[src/rtl/alu_seq.sv]
// alu_seq: multi-byte operation sequencer for the WIDTH-bit ALU.
//
// Accepts one wide request of up to BYTES slices. It drives the ALU one slice
// per cycle: the first slice uses the first-byte opcode and later slices use
// the chained opcode, so the ALU's internal carry links the slices. Each
// slice result is written into a wide result register, the flags are merged,
// and one response is returned over a valid/ready handshake.
//
// Optional feature: define ALU_SEQ_ABORT_EN to add the `abort` input, which
// cuts an operation short while it is in EXEC.
//
// Ports:
//   clk, rst_n          clock, asynchronous active-low reset
//   req_valid/ready     request handshake (ready only in IDLE)
//   req_op_first/chain  ALU opcode for the first slice / the remaining slices
//   req_len             slice count, clamped to 1..BYTES
//   req_msb_first       0: slices 0..L-1, 1: slices L-1..0
//   req_lhs/rhs         wide operands, slice k = [k*WIDTH +: WIDTH]
//   alu_*               registered ALU drive; alu_assert_bus is active-low
//   alu_result/flags    ALU combinational result, {lcarry,acarry,zero,sign,ovf}
//   resp_valid/ready    response handshake
//   resp_result/flags   assembled result (slices >= L are zero), merged flags
//   abort               (ALU_SEQ_ABORT_EN only) end EXEC early

module alu_seq #(
    parameter int WIDTH = 8,
    parameter int BYTES = 4,
    parameter int LEN_W = 3
) (
    input  logic                     clk,
    input  logic                     rst_n,
    input  logic                     req_valid,
    output logic                     req_ready,
    input  logic [3:0]               req_op_first,
    input  logic [3:0]               req_op_chain,
    input  logic [LEN_W-1:0]         req_len,
    input  logic                     req_msb_first,
    input  logic [WIDTH*BYTES-1:0]   req_lhs,
    input  logic [WIDTH*BYTES-1:0]   req_rhs,
    output logic [3:0]               alu_operation,
    output logic [WIDTH-1:0]         alu_lhs,
    output logic [WIDTH-1:0]         alu_rhs,
    output logic                     alu_assert_bus,
    input  logic [WIDTH-1:0]         alu_result,
    input  logic [4:0]               alu_flags,
    output logic                     resp_valid,
    input  logic                     resp_ready,
    output logic [WIDTH*BYTES-1:0]   resp_result,
    output logic [4:0]               resp_flags
`ifdef ALU_SEQ_ABORT_EN
    ,
    input  logic                     abort
`endif
);

    typedef enum logic [1:0] {
        IDLE = 2'd0,
        EXEC = 2'd1,
        RESP = 2'd2
    } state_e;

    localparam logic [LEN_W-1:0] ONE_L   = LEN_W'(1);
    localparam logic [LEN_W-1:0] BYTES_L = LEN_W'(BYTES);

    state_e                   state_q;
    logic [3:0]               op_chain_q;
    logic                     msb_first_q;
    logic [WIDTH*BYTES-1:0]   lhs_q;
    logic [WIDTH*BYTES-1:0]   rhs_q;
    logic [LEN_W-1:0]         len_q;
    logic [LEN_W-1:0]         cnt_q;
    logic [WIDTH*BYTES-1:0]   result_q;
    logic [4:0]               flags_q;
    logic                     zero_q;
    logic                     sign_q;
    logic                     ovf_q;
    logic                     req_ready_q;
    logic                     resp_valid_q;
    logic [3:0]               alu_op_q;
    logic [WIDTH-1:0]         alu_lhs_q;
    logic [WIDTH-1:0]         alu_rhs_q;
    logic                     alu_bus_q;

    logic [LEN_W-1:0]         len_d;
    logic [LEN_W-1:0]         first_s;
    logic [LEN_W-1:0]         s_cur;
    logic [LEN_W-1:0]         cnt_nx;
    logic [LEN_W-1:0]         s_nx;
    logic                     last;
    logic                     at_top;
    int unsigned              base_first;
    int unsigned              base_cur;
    int unsigned              base_nx;

    always_comb begin
        len_d = req_len;
        if (req_len == '0) begin
            len_d = ONE_L;
        end else if (req_len > BYTES_L) begin
            len_d = BYTES_L;
        end
        first_s    = req_msb_first ? (len_d - ONE_L) : '0;
        s_cur      = msb_first_q ? (len_q - ONE_L - cnt_q) : cnt_q;
        cnt_nx     = cnt_q + ONE_L;
        s_nx       = msb_first_q ? (len_q - ONE_L - cnt_nx) : cnt_nx;
        last       = (cnt_q == (len_q - ONE_L));
        // sign/overflow belong to the most significant slice, which is not
        // the final cycle when the request runs MSB first.
        at_top     = (s_cur == (len_q - ONE_L));
        base_first = 32'(first_s) * WIDTH;
        base_cur   = 32'(s_cur) * WIDTH;
        base_nx    = 32'(s_nx) * WIDTH;
    end

    always_ff @(posedge clk or negedge rst_n) begin
        if (!rst_n) begin
            state_q      <= IDLE;
            op_chain_q   <= '0;
            msb_first_q  <= 1'b0;
            lhs_q        <= '0;
            rhs_q        <= '0;
            len_q        <= '0;
            cnt_q        <= '0;
            result_q     <= '0;
            flags_q      <= '0;
            zero_q       <= 1'b0;
            sign_q       <= 1'b0;
            ovf_q        <= 1'b0;
            req_ready_q  <= 1'b1;
            resp_valid_q <= 1'b0;
            alu_op_q     <= '0;
            alu_lhs_q    <= '0;
            alu_rhs_q    <= '0;
            alu_bus_q    <= 1'b1;
        end else begin
            case (state_q)
                IDLE: begin
                    if (req_valid) begin
                        op_chain_q  <= req_op_chain;
                        msb_first_q <= req_msb_first;
                        lhs_q       <= req_lhs;
                        rhs_q       <= req_rhs;
                        len_q       <= len_d;
                        cnt_q       <= '0;
                        result_q    <= '0;
                        zero_q      <= 1'b1;
                        sign_q      <= 1'b0;
                        ovf_q       <= 1'b0;
                        req_ready_q <= 1'b0;
                        // ALU drive is registered, so slice 0 of the
                        // sequence is presented straight off the accept edge.
                        alu_op_q    <= req_op_first;
                        alu_lhs_q   <= req_lhs[base_first +: WIDTH];
                        alu_rhs_q   <= req_rhs[base_first +: WIDTH];
                        alu_bus_q   <= 1'b0;
                        state_q     <= EXEC;
                    end
                end
                EXEC: begin
`ifdef ALU_SEQ_ABORT_EN
                    if (abort) begin
                        // The slice on the bus this cycle is discarded.
                        flags_q      <= {2'b00, zero_q, 2'b00};
                        resp_valid_q <= 1'b1;
                        alu_op_q     <= '0;
                        alu_lhs_q    <= '0;
                        alu_rhs_q    <= '0;
                        alu_bus_q    <= 1'b1;
                        state_q      <= RESP;
                    end else
`endif
                    begin
                        result_q[base_cur +: WIDTH] <= alu_result;
                        zero_q <= zero_q & alu_flags[2];
                        if (at_top) begin
                            sign_q <= alu_flags[1];
                            ovf_q  <= alu_flags[0];
                        end
                        if (last) begin
                            flags_q <= {alu_flags[4], alu_flags[3],
                                        zero_q & alu_flags[2],
                                        at_top ? alu_flags[1] : sign_q,
                                        at_top ? alu_flags[0] : ovf_q};
                            resp_valid_q <= 1'b1;
                            alu_op_q     <= '0;
                            alu_lhs_q    <= '0;
                            alu_rhs_q    <= '0;
                            alu_bus_q    <= 1'b1;
                            state_q      <= RESP;
                        end else begin
                            cnt_q     <= cnt_nx;
                            alu_op_q  <= op_chain_q;
                            alu_lhs_q <= lhs_q[base_nx +: WIDTH];
                            alu_rhs_q <= rhs_q[base_nx +: WIDTH];
                        end
                    end
                end
                RESP: begin
                    if (resp_ready) begin
                        resp_valid_q <= 1'b0;
                        req_ready_q  <= 1'b1;
                        state_q      <= IDLE;
                    end
                end
                default: begin
                    state_q <= IDLE;
                end
            endcase
        end
    end

    assign req_ready      = req_ready_q;
    assign resp_valid     = resp_valid_q;
    assign resp_result    = result_q;
    assign resp_flags     = flags_q;
    assign alu_operation  = alu_op_q;
    assign alu_lhs        = alu_lhs_q;
    assign alu_rhs        = alu_rhs_q;
    assign alu_assert_bus = alu_bus_q;

endmodule

[config.mk]
export PLATFORM = ihp-sg13g2
export DESIGN_NAME = alu_seq
export DESIGN_NICKNAME = d
export VERILOG_FILES = /design/src/rtl/alu_seq.sv
export SDC_FILE = /design/constraint.sdc
export NUM_CORES = 1
export LEC_CHECK = 0
export BUFFER_PORTS_ARGS = -buffer_cell sg13g2_buf_2
export CORE_MARGIN = 30
export CORE_UTILIZATION = 56
export CTS_CLUSTER_DIAMETER = 30
export DETAILED_ROUTE_END_ITERATION = 8
export PLACE_DENSITY_LB_ADDON = 0.15
export SLEW_MARGIN = 20
export SYNTH_ARGS = -nofsm -noshare
export SYNTH_HDL_FRONTEND = slang
export SYNTH_SLANG_ARGS = --single-unit
[constraint.sdc]
create_clock -name clk -period 2.1 [get_ports clk]
set_input_delay 0.21 -clock clk [delete_from_list [all_inputs] [get_ports clk]]
set_output_delay 0.21 -clock clk [all_outputs]
set_load 0.03 [all_outputs]
== Word level (Yosys, flattened, before mapping) ==
Index checks and enable logic that the tools add are counted.

* Flip-flop bits (word level): 140
* Input bits: 93
* Output and inout bits: 60

* Add/sub/neg operators: 6
* Order comparisons: 1
* Eq/ne operators: 8
* Shift operators: 6
* Multiplexer cells: 37
* Bitwise operators: 1
* Reductions and logical operators: 13

{| class="wikitable"
|+ Operators with widths
! operator !! number
|-
| variable part select 32 x 7 -> 8 bit || 4
|-
| case mux 32 bit (2 select lines) || 1
|-
| negator 6 -> 34 bit || 1
|-
| variable shift 8 x 34 -> 32 bit (first input constant) || 1
|-
| variable part select 8 x 34 -> 32 bit || 1
|-
| bitwise mux 32 bit || 1
|-
| two-way mux 32 bit || 1
|-
| two-way mux 8 bit || 4
|-
| case mux 8 bit (2 select lines) || 2
|-
| two-way mux 3 bit || 7
|-
| AND reduction 3 bit || 5
|-
| case mux 1 bit (2 select lines) || 6
|-
| two-way mux 4 bit || 2
|-
| inequality test 2 bit (second input constant) || 4
|-
| case mux 4 bit (2 select lines) || 1
|-
| two-way mux 1 bit || 7
|-
| == test 3 bit || 2
|-
| two-way mux 2 bit || 3
|-
| case mux 2 bit (3 select lines) || 1
|-
| case mux 3 bit (2 select lines) || 1
|-
| AND reduction 2 bit || 3
|-
| nonzero test 2 bit || 3
|-
| subtractor 3 x 1 -> 3 bit (second input constant) || 2
|-
| subtractor 3 bit || 2
|-
| other kinds (7) || 7
|}

== Logic depth before layout (Yosys ltp) ==
Gate-level depths: netlist of run 1.

* Depth after elaboration: 8
* Gate-level depth with buffers: 11
* Mapped depth without buffers: 8

== Worst setup path after synthesis of run 1 ==
OpenSTA, ideal clock, no wires.

* Kind: reg-to-reg
* From: reg cnt_q[0]
* To: reg alu_lhs_q[0] (netlist: alu_lhs[0])
* Setup time: 0.119 ns
* Arrival time: 1.339 ns
* Setup slack: 0.642 ns
* Cell stages (with the launch flop): 10
* Path buffers: 3
* Path through: dfrbpq_1 -> buf_16 -> inv_8 -> a21o_1 -> a221oi_1 -> xnor2_1 -> buf_8 -> buf_16 -> mux4_1 -> a21o_1

* Longest elaborated chain between the ends: 6
* Elaborated cells on any way between the ends: 7

{| class="wikitable"
|+ RTL lines
! what !! line !! text
|-
| start, declared || 71 || <nowiki>logic [LEN_W-1:0] cnt_q;</nowiki>
|-
| start signal, assigned || 191 || <nowiki>cnt_q <= cnt_nx;</nowiki>
|-
| adder 3 x 1 -> 3 bit || 104 || <nowiki>cnt_nx = cnt_q + ONE_L;</nowiki>
|-
| subtractor 3 bit || 105 || <nowiki>s_nx = msb_first_q ? (len_q - ONE_L - cnt_nx) : cnt_nx;</nowiki>
|-
| two-way mux 3 bit || 105 ||
|-
| variable part select 32 x 7 -> 8 bit || 193 || <nowiki>alu_lhs_q <= lhs_q[base_nx +: WIDTH];</nowiki>
|-
| two-way mux 8 bit (*) || 179 || <nowiki>if (last) begin</nowiki>
|-
| case mux 8 bit (2 select lines) (*) || 136 || <nowiki>case (state_q)</nowiki>
|-
| end signal, assigned || 153 || <nowiki>alu_lhs_q <= req_lhs[base_first +: WIDTH];</nowiki>
|-
| end signal, assigned || 193 ||
|-
| end, declared || 80 || <nowiki>logic [WIDTH-1:0] alu_lhs_q;</nowiki>
|}

Mark *: on every way between the ends. The rest lies on a longest branch, timed or not.
A chain may end at the register's enable or synchronous reset.

== Worst setup path in the final report of run 1 ==
* From: reg cnt_q[0]
* To: reg alu_rhs_q[6] (netlist: alu_rhs[6])

* Longest elaborated chain between the ends: 6
* Elaborated cells on any way between the ends: 7

{| class="wikitable"
|+ RTL lines
! what !! line !! text
|-
| adder 3 x 1 -> 3 bit || 104 ||
|-
| subtractor 3 bit || 105 ||
|-
| two-way mux 3 bit || 105 ||
|-
| variable part select 32 x 7 -> 8 bit || 194 || <nowiki>alu_rhs_q <= rhs_q[base_nx +: WIDTH];</nowiki>
|-
| two-way mux 8 bit (*) || 179 ||
|-
| case mux 8 bit (2 select lines) (*) || 136 ||
|-
| end signal, assigned || 154 || <nowiki>alu_rhs_q <= req_rhs[base_first +: WIDTH];</nowiki>
|-
| end signal, assigned || 194 ||
|-
| end, declared || 81 || <nowiki>logic [WIDTH-1:0] alu_rhs_q;</nowiki>
|}

Marked as above.

==> impl_metrics.env, run 1 <==
export IMPL_finalWorstPathRequiredPeriod_ns=1.89
export IMPL_track_usage_pct=8.70
export IMPL_yosys_reg_bits=140
export IMPL_tritoncts="built"
export IMPL_clk_pin_slew_ns=0.03
export IMPL_setup_viol=0
export IMPL_grt_ovfl_total=0
export IMPL_clkLatencyLatePin_ns=0.37
export IMPL_timing_setup_critical_path_class="reg2reg"
export IMPL_final_layout_size_suffix_gt1_share_pct=24.5
export IMPL_power_per_cell_area_nw_per_um2=872
export IMPL_cts_post_setup_buffers_inserted=0
export IMPL_outcome="complete, but fails checks"
export IMPL_clock_sinks=140
export IMPL_worst_endpoint_arrival_ns=2.14
export IMPL_route_vias_total=5659
export IMPL_startpoint_type="flop"
export IMPL_first_global_vias=6035
export IMPL_final_instance_count_excl_fill=868
export IMPL_grt_pass1_wl_um=44800
export IMPL_element_type_at_the_critical_path_end="flop"
export IMPL_tns_ns=0
export IMPL_design_die_area_um2=45500
export IMPL_drv_fanout=1
export IMPL_clock_skew_final_ns=0.00878
export IMPL_max_clock_freq_mhz=528
export IMPL_diodes=0
export IMPL_ctsRootBufferMaster="sg13g2_buf_8"
export IMPL_violations="max-fanout violations"
export IMPL_gpl_final_weighted_congestion=0.555
export IMPL_rows=40
export IMPL_fin_crit_sh_pct=90.2
export IMPL_ioPinCount=153
export IMPL_synth_cell_types=33
export IMPL_area_growth_pct=22.7
export IMPL_post_cts_resize_count=0
export IMPL_slew_limit_headroom_pct=83.1
export IMPL_via_per_inst=6.52
export IMPL_dieHeight_um=213
export IMPL_holdBufCountCts=0
export IMPL_cts_root_to_sink_buffers=3
export IMPL_nWellTaps=0
export IMPL_antenna_violations_before_repair=0
export IMPL_rsz0062_at_grt="false"
export IMPL_cellLeakagePower_uw=0.562
export IMPL_fp_coreArea_um2=23100
export IMPL_timing_final_max_slew_violations=0
export IMPL_syn_nets=718
export IMPL_cp_required_ns=2.34
export IMPL_synth_seq_area_share_pct=52.2
export IMPL_drt_pass1_iterations=4
export IMPL_drcViolationCount=0
export IMPL_ir_worst_vdd_mv=10.3
export IMPL_floorplan_initialDensity_pct=57.0
export IMPL_worst_margin_slew_ns=0.425
export IMPL_critPathMaxFanout=8
export IMPL_detail_route_iter0_violations=378
export IMPL_netlist_area_um2=13100
export IMPL_cts_buffers=49
export IMPL_grt_start_max_net_pins=17
export IMPL_timing_max_cap_violations=0
export IMPL_numPlacedInstances=807
export IMPL_dpl_hpwl_um=23400
export IMPL_min_delay_path_class="in2reg"
export IMPL_syn_inst=625
export IMPL_cts_max_level=5
export IMPL_drt_wirelength_per_cell_um=34.7
export IMPL_worst_r2r_cell_count=7
export IMPL_place_port_buffers=152
export IMPL_synthesis_area_per_instance_um2=21.0
export IMPL_timing_hold_violations_final=0
export IMPL_worst_hold_path_num_cells=2
export IMPL_yosys_most_used_dff="sg13g2_dfrbpq_1"
export IMPL_yosysWarnings=1
export IMPL_die_width_um=213
export IMPL_postRouteAntennaNets=0
export IMPL_drt_wl_total_um=30100
export IMPL_num_nets_final=951
registers in the layout, indices dropped and copies added (netlist names), 4 cells and up:
| register | count |
|---|---|
| lhs_q | 32 |
| resp_flags | 5 |
| resp_result | 32 |
| op_chain_q | 4 |
| alu_rhs | 8 |
| alu_operation | 4 |
| alu_lhs | 8 |
| rhs_q | 32 |
path summary, 6_finish.rpt:
kind,end,slack (ns),from
worst max-delay path,alu_rhs[6],0.21,cnt_q[0]
worst min-delay path,op_chain_q[2],0.03,req_op_chain[2]
worst max register to register,alu_rhs[6],0.21,cnt_q[0]
worst min register to register,alu_operation[2],0.28,alu_operation[2]
max in group asynchronous,resp_result[16],1.31,rst_n
min in group asynchronous,rhs_q[20],0.14,rst_n
final cells by class:
type                            instances  area (um^2)
Fill cell                            1058         6950
Clock buffer                           49         1500
Clock inverter                         12         65.3
Sequential cell                       140         6860
Inverter                               14         90.7
Timing Repair Buffer                  232         1980
Multi-Input combinational cell        421         5630
critical path, stage by stage, from the launching register on:
cell and delay, ns:
sg13g2_dfrbpq_1 0.29, sg13g2_inv_8 0.05, sg13g2_a21o_1 0.11, sg13g2_a221oi_1 0.29, sg13g2_xnor2_1 0.36, sg13g2_buf_4 0.28, sg13g2_mux4_1 0.26, sg13g2_a21o_1 0.12
where the power goes:
part / internal (uW) / switching, uW / total, uW
clock network: 2270 / 967 / 3240
registers: 5420 / 519 / 5940
logic: 2570 / 2320 / 4890
total: 10300 / 3800 / 14100
cell usage in the layout, fill, tap and decap left out, drive strengths merged, types with 4 or more instances in the layout:
cell,n
buf,281
dfrbpq,140
mux2,128
o21ai,72
and2,37
inv,26
nand2,24
a21o,22
nand2b,20
a221oi,18
or2,18
mux4,15
nor2,14
a21oi,9
a22oi,9
xnor2,8
nor2b,7
nor3,5
xor2,4
nand3,4
synthesized netlist by cell type, types with 2 or more instances:
library cell | count | area (um^2)
sg13g2_a21o_1 | 22 | 279
sg13g2_a21oi_1 | 9 | 81.6
sg13g2_a221oi_1 | 18 | 261
sg13g2_a22oi_1 | 9 | 97.6
sg13g2_and2_1 | 37 | 336
sg13g2_buf_1 | 30 | 218
sg13g2_buf_16 | 2 | 90.7
sg13g2_buf_2 | 9 | 81.6
sg13g2_buf_4 | 4 | 58.1
sg13g2_buf_8 | 5 | 118
sg13g2_dfrbpq_1 | 140 | 6860
sg13g2_inv_1 | 12 | 65.3
sg13g2_mux2_1 | 127 | 2300
sg13g2_mux4_1 | 15 | 572
sg13g2_nand2_1 | 23 | 167
sg13g2_nand2b_1 | 20 | 181
sg13g2_nand3_1 | 4 | 36.3
sg13g2_nand4_1 | 3 | 32.7
sg13g2_nor2_1 | 13 | 94.3
sg13g2_nor2b_1 | 6 | 54.4
sg13g2_nor3_1 | 5 | 45.4
sg13g2_nor4_1 | 3 | 32.7
sg13g2_o21ai_1 | 72 | 653
sg13g2_or2_1 | 18 | 163
sg13g2_xnor2_1 | 8 | 116
sg13g2_xor2_1 | 4 | 58.1
cell families after synthesis:
kind of cell	after synthesis	share of synthesized area [%]
DFF	140	52.2
muxes	143	22.0
and+or+nand+nor	136	9.05
buffers and inverters	64	5.00
AOI/OAI and AO/OA	130	10.4
xor gates and xnor gates	12	1.32
per-layer routing:
metal   global-route usage, %  vias to the layer above  routed length [um]  share of wire [%]
Metal2                   21.9                     2677               16000                 53
Metal4                 0.0771                        0                 964                3.2
Metal3                   13.7                      136               13100                 44
Metal5                      0                        -                   0                  0
Metal1                      -                     2846                   -                  -
per-stage QoR:
stage,utilization [%],setup slack (ns),hold WS (ns),cell area (um^2),total power (uW)
floorplan,-,0.642,0.272,13100,9720
global placement,63.1,0.265,0.271,14600,10700
detailed placement,63.1,0.237,0.280,14600,10900
CTS,69.9,0.213,0.0114,16100,14100
global route,69.9,0.107,0.00643,16100,14700
finish,69.9,0.207,0.0303,16100,14100
No activity file was read; power rests on OpenSTA's default activity.
==> inputs of run 2 (changes only) <==
Settings changed: PLACE_DENSITY set to 0.83, PLACE_DENSITY_LB_ADDON 0.15 to not set.
==> impl_metrics.env, run 2 (synthesis gave the netlist of run 1 again) <==
export IMPL_rsz0062_at_grt="false"
export IMPL_place_worst_setup_slack_ns=0.236
export IMPL_cp_required_ns=2.35
export IMPL_metal4RoutedLength_um=1280
export IMPL_critical_path_reg2reg_endpoint="alu_rhs[1]"
export IMPL_clock_skew_final_ns=0.0113
export IMPL_post_route_util_pct=70.0
export IMPL_track_usage_pct=8.96
export IMPL_antenna_violations_before_repair=0
export IMPL_drt_wirelength_per_cell_um=35.7
export IMPL_grt_pass1_wl_um=45800
export IMPL_wl_metal2_um=17000
export IMPL_ir_worst_vdd_mv=7.64
export IMPL_drt_wl_total_um=31100
export IMPL_via_per_inst=6.78
export IMPL_post_cts_resize_count=0
export IMPL_timing_max_cap_violations=0
export IMPL_final_layout_size_suffix_gt1_share_pct=24.7
export IMPL_clkLatencyLatePin_ns=0.38
export IMPL_r2r_setup_slack_ns=0.19
export IMPL_gpl_final_weighted_congestion=0.579
export IMPL_design_die_area_um2=45500
export IMPL_worstReg2RegStart="len_q[0]"
export IMPL_holdBufCountCts=1
export IMPL_fin_crit_sh_pct=90.9
export IMPL_cellLeakagePower_uw=0.573
export IMPL_drv_fanout=1
export IMPL_route_vias_total=5915
export IMPL_violations="max-fanout violations"
export IMPL_final_instance_count_excl_fill=872
export IMPL_element_type_at_the_critical_path_end="flop"
export IMPL_floorplan_initialDensity_pct=57.0
export IMPL_grt_start_max_net_pins=17
export IMPL_final_cell_area_um2=16200
export IMPL_drt_pass1_iterations=5
export IMPL_cts_max_level=5
export IMPL_die_width_um=213
export IMPL_layout_cells_most_common="sg13g2_buf_2"
export IMPL_diodes=0
export IMPL_startpoint_type="flop"
export IMPL_cp_endpoint="alu_rhs[1]"
export IMPL_detail_route_iter0_violations=616
export IMPL_timing_hold_violations_final=0
export IMPL_fp_coreArea_um2=23100
export IMPL_metal3_wirelength_um=12900
export IMPL_tns_ns=0
export IMPL_timing_final_max_slew_violations=0
export IMPL_area_growth_pct=22.9
export IMPL_worst_r2r_cell_count=7
export IMPL_first_global_vias=6056
export IMPL_place_port_buffers=152
export IMPL_dpl_hpwl_um=24000
export IMPL_num_nets_final=955
export IMPL_postRouteAntennaNets=0
export IMPL_clock_sinks=140
export IMPL_min_delay_path_class="in2reg"
export IMPL_cts_post_setup_buffers_inserted=0
export IMPL_ctsRootBufferMaster="sg13g2_buf_8"
export IMPL_max_clock_freq_mhz=524
export IMPL_nWellTaps=0
export IMPL_drcViolationCount=0
export IMPL_grt_ovfl_total=0
export IMPL_dieHeight_um=213
export IMPL_critPathMaxFanout=8
export IMPL_slew_limit_headroom_pct=82.0
export IMPL_dpl_cell_area_um2=14600
export IMPL_tritoncts="built"
export IMPL_outcome="complete, but fails checks"
export IMPL_power_per_cell_area_nw_per_um2=875
export IMPL_numPlacedInstances=810
export IMPL_worst_margin_slew_ns=0.452
export IMPL_fillCellCount=995
export IMPL_worst_endpoint_arrival_ns=2.16
export IMPL_cts_buffers=49
export IMPL_rows=40
export IMPL_finalWorstPathRequiredPeriod_ns=1.91
export IMPL_timing_setup_critical_path_class="reg2reg"
export IMPL_cts_root_to_sink_buffers=3
export IMPL_setup_worst_path_start="len_q[0]"
export IMPL_setup_viol=0
export IMPL_clk_pin_slew_ns=0.02
export IMPL_mostFrequentLayoutCells="sg13g2_buf_2, sg13g2_dfrbpq_1, sg13g2_mux2_1"
export IMPL_ioPinCount=153
export IMPL_finalWorstSetupSlack_ns=0.190
run 2: cell types whose count changed in the layout (fill, tap and decap cells not counted):
cell | previous run | this run
sg13g2_buf_1 | 74 | 75
sg13g2_dlygate4sd3_1 | 0 | 1
sg13g2_buf_2 | 156 | 160
sg13g2_buf_4 | 2 | 0
run 2: worst min-delay path by stage:
stage / start / end / slack (ns) / depth (start not counted)
floorplan: zero_q / resp_flags[2] / 0.27 / 2
global placement: alu_operation[1] / alu_operation[1] / 0.27 / 2
detailed placement: alu_operation[0] / alu_operation[0] / 0.28 / 2
CTS: req_lhs[29] / lhs_q[29] / 0.004 / 2
global route: req_lhs[13] / lhs_q[13] / 0.004 / 2
finish: req_lhs[29] / lhs_q[29] / 0.04 / 2
run 2: power by group:
group / internal (uW) / switching, uW
sequential: 5420 / 527
combinational: 2570 / 2400
clock: 2270 / 967
run 2: cell type report:
class / instances / area [um^2] / share of cell area [%]
flip-flops and latches: 140 / 6860 / 42.4
multi-input cells: 421 / 5630 / 34.9
repair buffers: 236 / 2010 / 12.4
clock buffers: 49 / 1500 / 9.31
inverters: 14 / 90.7 / 0.561
clock inverters: 12 / 65.3 / 0.404
run 2: stage by stage:
| stage | hold WS (ns) | power [uW] |
|---|---|---|
| finish | 0.0397 | 14200 |
| global route | 0.00374 | 14700 |
| CTS | 0.00433 | 14200 |
| detailed placement | 0.277 | 10900 |
| global placement | 0.273 | 10700 |
| floorplan | 0.272 | 9720 |
run 2: worst max-delay path: stages, from the launching register on:
cell and delay, ns:
sg13g2_dfrbpq_1 0.21, sg13g2_buf_1 0.15, sg13g2_a21o_1 0.14, sg13g2_a221oi_1 0.31
sg13g2_xnor2_1 0.27, sg13g2_buf_2 0.29, sg13g2_mux4_1 0.29, sg13g2_a21o_1 0.12
run 2: layer usage:
layer   vias up  track usage, %  part of all wire (%)
Metal3      220            13.2                    41
Metal1     2850               -                     -
Metal5        -               0                 0.032
Metal2     2842            23.7                    55
Metal4        3          0.0674                   4.1
==> inputs of run 3 (changes only) <==
Settings changed: HOLD_SLACK_MARGIN set to 0.1.
==> impl_metrics.env, run 3 (synthesis gave the netlist of run 1 again) <==
export IMPL_finalWorstPathRequiredPeriod_ns=1.90
export IMPL_nWellTaps=0
export IMPL_postRouteAntennaNets=0
export IMPL_fp_coreArea_um2=23100
export IMPL_ctsRootBufferMaster="sg13g2_buf_8"
export IMPL_sequentialPowerShare_pct=41.6
export IMPL_final_cell_area_um2=17600
export IMPL_cp_required_ns=2.35
export IMPL_fin_crit_sh_pct=90.7
export IMPL_track_usage_pct=10.0
export IMPL_ir_worst_vdd_mv=7.80
export IMPL_worst_r2r_cell_count=7
export IMPL_worst_hold_path_num_cells=4
export IMPL_r2r_setup_slack_ns=0.20
export IMPL_first_global_vias=6491
export IMPL_dpl_hpwl_um=24000
export IMPL_swShare_pct=28.0
export IMPL_route_vias_total=6641
export IMPL_final_layout_size_suffix_gt1_share_pct=22.4
export IMPL_max_clock_freq_mhz=525
export IMPL_fin_hold_ws_ns=0.170
export IMPL_drv_fanout=1
export IMPL_timing_hold_worst_endpoint="req_ready"
export IMPL_element_type_at_the_critical_path_end="flop"
export IMPL_layout_cells_most_common="sg13g2_buf_2"
export IMPL_cts_max_level=5
export IMPL_diodes=0
export IMPL_clockPowerShare_pct=22.8
export IMPL_detail_route_iter0_violations=730
export IMPL_worstReg2RegStart="len_q[0]"
export IMPL_cellLeakagePower_uw=0.523
export IMPL_drt_wirelength_per_cell_um=36.3
export IMPL_num_nets_final=1042
export IMPL_setup_viol=0
export IMPL_mostFrequentLayoutCells="sg13g2_buf_2, sg13g2_dfrbpq_1, sg13g2_mux2_1"
export IMPL_worst_min_path_start="req_valid"
export IMPL_gpl_final_weighted_congestion=0.579
export IMPL_min_delay_path_class="in2reg"
export IMPL_critPathMaxFanout=8
export IMPL_grt_pass1_wl_um=51100
export IMPL_cts_buffers=49
export IMPL_via_per_inst=6.92
export IMPL_tritoncts="built"
export IMPL_design_die_area_um2=45500
export IMPL_floorplan_initialDensity_pct=57.0
export IMPL_timing_max_cap_violations=0
export IMPL_slew_limit_headroom_pct=80.0
export IMPL_net_switching_power_uw=4020
export IMPL_clkLatencyLatePin_ns=0.37
export IMPL_dpl_cell_area_um2=14600
export IMPL_timing_setup_critical_path_class="reg2reg"
export IMPL_die_width_um=213
export IMPL_timing_hold_violations_final=0
export IMPL_intPower_uw=10300
export IMPL_grt_ovfl_total=0
export IMPL_cts_post_setup_buffers_inserted=0
export IMPL_power_per_cell_area_nw_per_um2=817
export IMPL_violations="max-fanout violations"
export IMPL_antenna_violations_before_repair=0
export IMPL_clock_skew_final_ns=0.00719
export IMPL_rows=40
export IMPL_area_growth_pct=33.7
export IMPL_rsz0062_at_grt="false"
export IMPL_tns_ns=0
export IMPL_drt_wl_total_um=34800
export IMPL_drt_pass1_iterations=5
export IMPL_dieHeight_um=213
export IMPL_grt_start_max_net_pins=17
export IMPL_drcViolationCount=0
export IMPL_ioPinCount=153
export IMPL_cts_root_to_sink_buffers=3
export IMPL_startpoint_type="flop"
export IMPL_holdBufCountCts=87
export IMPL_place_port_buffers=152
export IMPL_post_cts_resize_count=0
export IMPL_timing_final_max_slew_violations=0
export IMPL_worst_endpoint_arrival_ns=2.15
export IMPL_clk_pin_slew_ns=0.02
export IMPL_power_frac_comb_pct=35.6
export IMPL_outcome="complete, but fails checks"
export IMPL_critical_path_reg2reg_endpoint="alu_rhs[5]"
export IMPL_clock_sinks=140
export IMPL_worst_margin_slew_ns=0.500
## run 3: changes by cell type in the layout (fill, tap and decap cells not counted), sizes merged
cell | previous run | this run
dlygate4sd3 | 1 | 88
## run 3: area by class of cell
cell class / count / area (um^2)
inverter: 14 / 90.7
clock inverter: 12 / 65.3
clock buffer: 49 / 1500
fill: 853 / 5490
timing repair buffer: 323 / 3430
sequential: 140 / 6860
multi-input combinational: 421 / 5630
## run 3: through the flow
stage | setup WS (ns) | total power [uW] | utilization [%] | cells
final | 0.196 | 14400 | 76.2 | 959
after global routing | 0.124 | 14900 | 76.2 | 959
after CTS | 0.208 | 14300 | 76.1 | 958
after detailed placement | 0.236 | 10900 | 63.2 | 810
after global placement | 0.315 | 10700 | 63.2 | 810
after floorplan | 0.642 | 9720 | - | 625
## run 3: layer usage
| layer | GRT usage, % | wire, um | vias up |
|---|---|---|---|
| Metal5 | 0 | 32 | - |
| Metal4 | 0.992 | 3060 | 12 |
| Metal3 | 13.6 | 13300 | 428 |
| Metal2 | 27.0 | 18500 | 3170 |
| Metal1 | - | - | 3031 |
## run 3: power groups by stage
stage                     clock (uW)  combinational [uW]  sequential (uW)
after floorplan                    0                3510             6220
after global placement             0                4750             5920
after detailed placement           0                4920             5960
after CTS                       3260                5050             5950
after global routing            3420                5440             6060
final                           3280                5110             5970
## run 3: worst max-delay path: stages (launching register included)
cell             delay (ns)
sg13g2_dfrbpq_1        0.21
sg13g2_buf_1           0.16
sg13g2_a21o_1          0.14
sg13g2_a221oi_1        0.31
sg13g2_xnor2_1         0.27
sg13g2_buf_2           0.29
sg13g2_mux4_1          0.29
sg13g2_a21o_1          0.12
## run 3: worst max-delay path by stage
stage / start / to / slack, ns / depth (start not counted)
final: len_q[0] / alu_rhs[5] / 0.20 / 7
after global placement: cnt_q[0] / alu_rhs[2] / 0.32 / 7
after CTS: len_q[0] / alu_rhs[2] / 0.21 / 7
after detailed placement: cnt_q[0] / alu_rhs[1] / 0.24 / 7
after floorplan: cnt_q[0] / alu_lhs[0] / 0.64 / 9
after global routing: len_q[0] / alu_rhs[2] / 0.12 / 7
